### config.mk
export PLATFORM = ihp-sg13g2
export DESIGN_NAME = slice_stream_ctrl
export DESIGN_NICKNAME = d
export VERILOG_FILES = /design/src/rtl/slice_stream_ctrl.sv
export SDC_FILE = /design/constraint.sdc
export NUM_CORES = 1
export LEC_CHECK = 0
export ABC_AREA = 1
export BUFFER_PORTS_ARGS = -buffer_cell sg13g2_buf_2
export CAP_MARGIN = 20
export CORE_MARGIN = 20
export CORE_UTILIZATION = 44
export CTS_CLUSTER_SIZE = 5
export DETAILED_ROUTE_END_ITERATION = 10
export PLACE_DENSITY = 0.78
export SLEW_MARGIN = 20
export SYNTH_ARGS = -nofsm -noshare
export SYNTH_HDL_FRONTEND = slang
export SYNTH_SLANG_ARGS = --single-unit
### constraint.sdc
create_clock -name clk -period 1.5 [get_ports clk]
set_clock_uncertainty 0.2 [all_clocks]
set_input_delay 0.15 -clock clk [delete_from_list [all_inputs] [get_ports clk]]
set_output_delay 0.15 -clock clk [all_outputs]
set_load 0.03 [all_outputs]
### src/rtl/slice_stream_ctrl.sv
// Sequences the test-vector reader and streams its words as ordered 25-bit Keccak slices.
// Optional SLICE_PARITY_EN adds a registered per-column parity output alongside out_data.
module slice_stream_ctrl #(
  parameter int LINES  = 64,
  parameter int WIDTH  = 25,
  parameter int FILE_W = 10,
  parameter int IDX_W  = $clog2(LINES)
) (
  input  logic              clk,
  input  logic              rst,
  input  logic              start,
  input  logic [FILE_W-1:0] file_idx_in,
  output logic              busy,
  output logic              read_file,
  output logic [FILE_W-1:0] file_index,
  output logic [IDX_W-1:0]  line_index,
  input  logic [WIDTH-1:0]  data_in,
  output logic              out_valid,
  input  logic              out_ready,
  output logic [WIDTH-1:0]  out_data,
  output logic [IDX_W-1:0]  out_slice,
  output logic              out_last,
  output logic              done
`ifdef SLICE_PARITY_EN
  ,
  output logic [4:0]        col_parity
`endif
);

  // state  | meaning
  // IDLE   | waiting for start
  // LOAD   | one-cycle read_file strobe to the reader
  // STREAM | sweeping line_index, feeding the output register
  // DONE   | one-cycle done pulse
  typedef enum logic [1:0] {IDLE, LOAD, STREAM, DONE} state_t;

  state_t           state, state_nx;
  logic [IDX_W:0]   ptr;
  logic             exhausted;
  logic             xfer;
  logic             capture;

  assign exhausted  = ptr[IDX_W];
  // Saturate at the final line instead of wrapping back to 0 once exhausted.
  assign line_index = exhausted ? {IDX_W{1'b1}} : ptr[IDX_W-1:0];

`ifdef SLICE_PARITY_EN
  function automatic logic [4:0] fold_parity(input logic [WIDTH-1:0] d);
    logic [4:0] p;
    p = '0;
    for (int x = 0; x < 5; x++)
      for (int y = 0; y < 5; y++)
        p[x] = p[x] ^ d[5*y+x];
    return p;
  endfunction
`endif

  always_comb begin
    state_nx  = state;
    xfer      = out_valid && out_ready;
    capture   = (state == STREAM) && !exhausted && (!out_valid || out_ready);
    busy      = (state != IDLE);
    read_file = (state == LOAD);
    done      = (state == DONE);
    case (state)
      IDLE:    if (start) state_nx = LOAD;
      LOAD:    state_nx = STREAM;
      STREAM:  if (xfer && out_last) state_nx = DONE;
      DONE:    state_nx = IDLE;
      default: state_nx = IDLE;
    endcase
  end

  always_ff @(posedge clk or posedge rst) begin
    if (rst) state <= IDLE;
    else     state <= state_nx;
  end

  always_ff @(posedge clk or posedge rst) begin
    if (rst) begin
      file_index <= '0;
      ptr        <= '0;
      out_valid  <= 1'b0;
      out_data   <= '0;
      out_slice  <= '0;
      out_last   <= 1'b0;
`ifdef SLICE_PARITY_EN
      col_parity <= '0;
`endif
    end else begin
      if (state == IDLE && start) begin
        file_index <= file_idx_in;
        ptr        <= '0;
      end
      if (capture) begin
        out_data  <= data_in;
        out_slice <= ptr[IDX_W-1:0];
        out_last  <= (ptr[IDX_W-1:0] == IDX_W'(LINES-1));
        out_valid <= 1'b1;
        ptr       <= ptr + (IDX_W+1)'(1);
`ifdef SLICE_PARITY_EN
        col_parity <= fold_parity(data_in);
`endif
      end else if (xfer) begin
        out_valid <= 1'b0;
      end
    end
  end

endmodule

==> results of run 1 <==
## cell type report
class | instances | area, sq um
clock inverters | 4 | 21.77
fillers | 396 | 3061
clock buffers | 9 | 130.6
inverters | 16 | 94.35
multi-input cells | 94 | 1145
repair buffers | 145 | 1579
flip-flops and latches | 52 | 2547
## per-layer routing
metal,wire (um),up-vias,GRT usage (%),part of all wire [%]
Metal1,-,903,-,-
Metal3,4009,22,10.18,46
Metal5,0,-,0,0
Metal2,4531,770,16.13,53
Metal4,84,0,0,0.97
## power by group through the flow
stage	clock network (mW)	logic, mW	registers [mW]
2_1_floorplan	0	1.03	3.38
3_3_place_gp	0	1.98	2.92
3_5_place_dp	0	2.02	2.93
4_1_cts	0.537	2.08	2.90
5_1_grt	0.578	2.23	2.94
6_report	0.528	2.09	2.90
## metrics by stage
stage          utilization [%]  setup slack (ps)
2_1_floorplan                -             31.97
5_1_grt                  64.32             5.062
3_3_place_gp             55.46             262.3
3_5_place_dp             55.46             177.0
4_1_cts                  64.09             54.02
6_report                 64.32             58.83
## Yosys cell counts
cell type,number
dfrbpq_1,52
mux2_1,27
nand2_1,23
inv_1,14
o21ai_1,11
nand3_1,10
mux2_2,8
nor2_1,5
buf_16,2
buf_4,2
buf_8,2
nand2_2,2
nor2b_1,2
a21o_1,1
a21oi_1,1
inv_2,1
inv_4,1
nand2b_1,1
nand4_1,1
nor2_2,1
nor3_1,1
## cells by family (layout without fill, tap and decap cells)
logic type / Yosys count / count (layout) / share of synthesized area [%]
AND/OR/NAND/NOR: 46 / 46 / 9.454
multiplexers: 35 / 35 / 16.43
buffers and inverters: 22 / 174 / 6.609
AO/OA/AOI/OAI: 13 / 13 / 3.075
flip-flops: 52 / 52 / 64.43
## tightest hold or removal path: stages
cell and delay, ps:
buf_2 60, nand2_2 90, mux2_1 140
## worst max path at each step
stage                                     from                   endpoint  slack (ps)  cells past startpoint
after floorplan                            rst  file_index[0]$_DFFE_PP0P_          30                      1
after global placement    state[1]$_DFFE_PP0P_    out_data[3]$_DFFE_PP0P_         260                      6
after detailed placement  state[1]$_DFFE_PP0P_   out_data[13]$_DFFE_PP0P_         180                      6
after CTS                            out_ready    out_data[3]$_DFFE_PP0P_          50                      8
after global routing                 out_ready    out_data[3]$_DFFE_PP0P_           5                      8
final                                out_ready    out_data[3]$_DFFE_PP0P_          60                      8
## sequential cells by signal, indices dropped and copies added, names as in the netlist
name and flops:
out_valid 1, file_index 10, out_data 25, out_last 1
out_slice 6, ptr 7, state 2
## what timing repair did
item	4_1_cts	5_1_grt
endpoints found under the setup margin	0	19
hold endpoints to repair	37	0
resized for setup	0	1
setup buffers	0	2
hold buffers	36	0
==> summary.md, run 1 <==
| Metric | Value |
|---|---|
| Commonest non-fill, non-tap cell in the layout | buf_2 |
| R2R Setup Slk | around 170 ps |
| First-pass GRT wire length | ~12 mm |
| Max-fanout violation count | 0 |
| Top Ports | 91 |
| Layout cell share with drive strength beyond 1 | 36.88% |
| Min-Delay Path Class | in2reg |
| Total number of vias | approximately 1700 |
| Critical Path Start Type | input port |
| Final critical-path share of the clock period | 96.08% |
| Largest net degree at the start of global routing | 9 |
| Final TNS setup | 0 ps |
| Worst R2R End | out_data[3]$_DFFE_PP0P_ |
| Synthesized net count | roughly 210 |
| Vias in the first global route | between 1500 and 2000 |
| I/O Buffers | 90 |
| FF-to-FF path depth | 6 |
| Number of DRC markers in iteration 0 | between 70 and 80 |
| Slowest library cell on the worst path | dlygate4sd3_1 |
| Max-Cap Viols | 0 |
| RR Startpoint | state[1]$_DFFE_PP0P_ |
| Yosys warning count | 1 |
| Sequential area share after synthesis | roughly 64% |
| Initial antenna violation count | 0 |
| Fmax | between 600 and 700 MHz |
| Clock power frac | 9.6% |
| Reg clk slew, reported paths | roughly 50 ps |
| Area leader, netlist | dfrbpq_1 |
| Syn avg cell area | 23.53 sq um |
| Critical path's largest stage delay | roughly 370 ps |
| CTS root buf | buf_4 |
| Top cells by area, synth | dfrbpq_1 (64%), mux2_1 (12%), nand2_1 (4.2%), mux2_2 (4.0%), o21ai_1 (2.5%) |
| Internal power | 3.850 mW |
| Routed vias/inst | around 5.3 |
| CTS tree | done |
| Crit. End Element | flop |
| Max clock buf depth | 2 |
| Die height | roughly 130 um |
| Die width | 134.8 um |
| Worst-Skew Late Latency | between 200 and 250 ps |
| RSZ-0062 raised after global routing | no |
| Family with the most delay on the worst path | buffers and inverters |
| Final hold violations | 0 |
| Most frequent cells in the layout | buf_2 (93), dfrbpq_1 (52), dlygate4sd3_1 (36), mux2_1 (27), nand2_1 (23) |
| CP required | 1420 ps |
| # rows | 24 |
| Final WL | 8.624 mm |
| CTS sink count | 52 |
| Placed Cells | 269 |
| Mapped Cells | 168 |
| Number of iterations in the first detailed-routing pass | 4 |
| Hold Worst Slack | roughly 44 ps |
| # Taps | 0 |
| Worst-margin pin slew | between 200 and 250 ps |
| Finish-stage setup viols | 0 |
| Hold depth | 3 |
| Gp weighted congestion | roughly 0.52 |
| CP Cell Sequence | dlygate4sd3_1 -> buf_2 -> inv_1 -> nand2_1 -> nand3_1 -> buf_4 -> buf_1 -> mux2_1 |
| CP Max Fanout | 7 |
| Leakage power | 241.8 nW |
| Psw | 1.668 mW |
| Min-delay src | start |
| CTS buffer count | 9 |
| Comb pwr share | a little under two fifths |
| DIE AREA | approximately 18000 sq um |
| Pwr Total | 5.519 mW |
| Worst vdd ir | just over 6 mV |
| # diodes | 0 |
| Crit path DAT | approximately 1400 ps |
| Initial Utilization | between 40% and 50% |
| Post-synth cell types | 21 |
| Synth Register Bits | 52 |
| WHS Endpoint | file_index[0]$_DFFE_PP0P_ |
| Sequential share of power | ~53% |
| Slew HR | 90.61% |
| Area grow syn2layout | 39.56% |
| Power per cell area | 1000 nW/um^2 |
| Switching portion of total power | 30.23% |
| Cell area after placement | 4757 sq um |
| Non-filler cells, final | 320 |
| Final instance area | between 5000 and 6000 sq um |
| Antenna viol nets, final | 0 |
| HPWL Detailed | about 6.3 mm |
| Area of the mapped netlist | slightly below 4000 sq um |
| Wirelength per Cell | 26.95 um |
| Final period demand of the worst path | approximately 1400 ps |
| Slew Limit Fails | 0 |
| Crit path buffers/inverters | 5 |
| H-tree depth | 3 |
| Gr usage total | ~6.4% |
| DRC | 0 |
| Fin nets | 357 |
| Top cell type's share of synthesized area | 64.43% |
| Status | finished, final reports clean |
| Crit path kind | in2reg |
| Core box area | around 8600 sq um |
| GRT overflow | 0 |
Power figures use the tool's default switching activity.
==> run 2, diff against run 1 <==
--- a/config.mk
+++ b/config.mk
@@ -12,7 +12,8 @@
 export CORE_UTILIZATION = 44
 export CTS_CLUSTER_SIZE = 5
 export DETAILED_ROUTE_END_ITERATION = 10
-export PLACE_DENSITY = 0.78
+export MAX_ROUTING_LAYER = Metal4
+export PLACE_DENSITY = 0.76
 export SLEW_MARGIN = 20
 export SYNTH_ARGS = -nofsm -noshare
 export SYNTH_HDL_FRONTEND = slang
==> run 2 against run 1 <==
Sequential power about the same. Global-route usage rose by 2.5 points. Final cell count shrank 0.94%. Largest cell class unchanged. Flip-flop and latch count did not move. Core utilization fell by 0.49 points. Critical path depth did not move. Combinational power about the same. Hold slack improved by 11 ps.
==> summary.md, run 2 (synthesized netlist as in run 1, its figures left out) <==
| Metric | Value |
|---|---|
| # Taps | 0 (unchanged) |
| Worst vdd ir | 6.447 mV (+6.6%) |
| Commonest non-fill, non-tap cell in the layout | buf_2 |
| H-tree depth | 3 (unchanged) |
| Most frequent cells in the layout | buf_2 (95), dfrbpq_1 (52), dlygate4sd3_1 (36), mux2_1 (27), nand2_1 (23) |
| Psw | 1.639 mW (-1.7%) |
| Biggest regs | out_data: 25 flops, file_index: 10 flops, ptr: 7 flops |
| Die height | 134.8 um (unchanged) |
| Crit path DAT | 1340 ps (-20 ps) |
| Critical Path Start Type | input port |
| Placed Cells | 268 (-0.37%) |
| R2R Setup Slk | 160 ps (about the same) |
| Routed length on Metal2 | 4.522 mm (-0.20%) |
| Comb pwr share | 37.7% (about the same) |
| Metal3 wire length | 3.756 mm (-6.3%) |
| Number of DRC markers in iteration 0 | 98 (+26%) |
| I/O Buffers | 90 (unchanged) |
| Worst-margin pin slew | 220.2 ps (-15.33 ps) |
| Core box area | 8578 sq um (unchanged) |
| Gr usage total | 8.907% (+2.5 points) |
| CP Max Fanout | 8 (+1) |
| Clock power frac | 9.3% (-0.3 points) |
| Slew Limit Fails | 0 (unchanged) |
| Crit path kind | in2reg |
| Reg clk slew, reported paths | 50 ps (about the same) |
| Initial antenna violation count | 0 (unchanged) |
| GRT overflow | 0 (unchanged) |
| Routed vias/inst | 5.101 (-3.7%) |
| CTS tree | done |
| DIE AREA | 18170 sq um (unchanged) |
| Die width | 134.8 um (unchanged) |
| Largest net degree at the start of global routing | 9 (unchanged) |
| Pre-CTS setup slack | 116.3 ps (-60.69 ps) |
| Final period demand of the worst path | 1432 ps (-9.603 ps) |
| Fin nets | 354 (-0.84%) |
| # rows | 24 (unchanged) |
| Post-CTS setup buffer count | 0 (unchanged) |
| Slew HR | 91.22% (+0.61 points) |
| Final critical-path share of the clock period | 95.44% (-0.64 points) |
| CTS buffer count | 9 (unchanged) |
| Top Ports | 91 (unchanged) |
| CP required | 1410 ps (about the same) |
| Area grow syn2layout | 38.50% |
| Pwr Total | 5.473 mW (-0.83%) |
| Min-Delay Path Class | in2async |
| # diodes | 0 (unchanged) |
| Fin worst setup slack | 68.43 ps (+9.603 ps) |
| HPWL Detailed | 6.195 mm (-2.4%) |
| DRC | 0 (unchanged) |
| Non-filler cells, final | 317 (-0.94%) |
| Gp weighted congestion | 0.6606 (+26%) |
| Most flops, register | out_data |
| Antenna viol nets, final | 0 (unchanged) |
| Status | finished, final reports clean |
| Number of iterations in the first detailed-routing pass | 4 (unchanged) |
| Finish-stage setup viols | 0 (unchanged) |
| Leakage power | 240.8 nW (-0.40%) |
| Max-Cap Viols | 0 (unchanged) |
| Final TNS setup | 0 ps (unchanged) |
| Sequential share of power | 53.0% (+0.4 points) |
| Max-fanout violation count | 0 (unchanged) |
| Total number of vias | 1617 (-4.6%) |
| Hold Worst Slack | 55.32 ps (+11.12 ps) |
| Routed wl Metal4 | 120 um (+43%) |
| Fmax | 698.5 MHz (+0.67%) |
| CTS sink count | 52 (unchanged) |
| Final instance area | 5476 sq um (-0.76%) |
| Worst-Skew Late Latency | 230 ps (about the same) |
| CTS root buf | buf_4 |
| Vias in the first global route | 1816 (+1.6%) |
| Final WL | 8.400 mm (-2.6%) |
| Core Util, Final | 63.83% (-0.49 points) |
| Initial Utilization | 46.09% (unchanged) |
| Internal power | 3.833 mW (-0.44%) |
| Cell area after placement | 4734 sq um (-0.50%) |
| Layout cell share with drive strength beyond 1 | 37.22% (+0.35 points) |
| Power per cell area | 999.5 nW/um^2 (about the same) |
| Switching portion of total power | 29.95% (-0.27 points) |
| Crit. End Element | flop |
| Max clock buf depth | 2 (unchanged) |
| First-pass GRT wire length | 12.38 mm (-0.58%) |
| Wirelength per Cell | 26.50 um (-1.7%) |
| Max reg flops | 25 (unchanged) |
| Final hold violations | 0 (unchanged) |
| RSZ-0062 raised after global routing | no |
run 2: changes by cell type in the layout (fill, tap and decap cells not counted), sizes merged:
cell / change
buf: -3
run 2: critical path, cell delays in order:
cell	delay, ps
buf_2	50
dlygate4sd3_1	370
inv_1	30
nand2_1	60
nand3_1	210
buf_4	160
buf_2	140
mux2_1	170
run 2: per-layer routing:
| metal | share of wire [%] | GRT usage [%] |
|---|---|---|
| Metal2 | 54 | 15.99 |
| Metal3 | 45 | 10.16 |
| Metal4 | 1.4 | 0.1581 |
| Metal5 | 0 | - |
run 2: path summary, 6_finish.rpt:
| check | start | to | depth (start not counted) |
|---|---|---|---|
| max | out_ready | out_data[12]$_DFFE_PP0P_ | 8 |
| min | rst | out_data[12]$_DFFE_PP0P_ | 3 |
| max reg2reg | state[1]$_DFFE_PP0P_ | out_data[12]$_DFFE_PP0P_ | 6 |
| min reg2reg | out_slice[3]$_DFFE_PP0P_ | out_slice[3]$_DFFE_PP0P_ | 2 |
| max in group asynchronous | rst | file_index[0]$_DFFE_PP0P_ | 4 |
| min in group clk | start | file_index[6]$_DFFE_PP0P_ | 3 |
run 2: cell type report:
class	instances	area, sq um
repair buffers	142	1537
clock buffers	9	130.6
fillers	406	3103
clock inverters	4	21.77
flip-flops and latches	52	2547
inverters	16	94.35
multi-input cells	94	1145
run 2: power by group through the flow:
stage / logic [mW] / clock network, mW / registers [mW]
final: 2.06 / 0.509 / 2.90
after global placement: 1.97 / 0 / 2.91
after global routing: 2.21 / 0.570 / 2.95
after floorplan: 1.03 / 0 / 3.38
after CTS: 2.08 / 0.526 / 2.90
after detailed placement: 2.01 / 0 / 2.92
run 2: timing repair:
action / CTS / global route
hold buffers: 36 / 0
setup endpoints to repair: 0 / 8
gates resized for setup: 0 / 1
hold endpoints to repair: 37 / 0
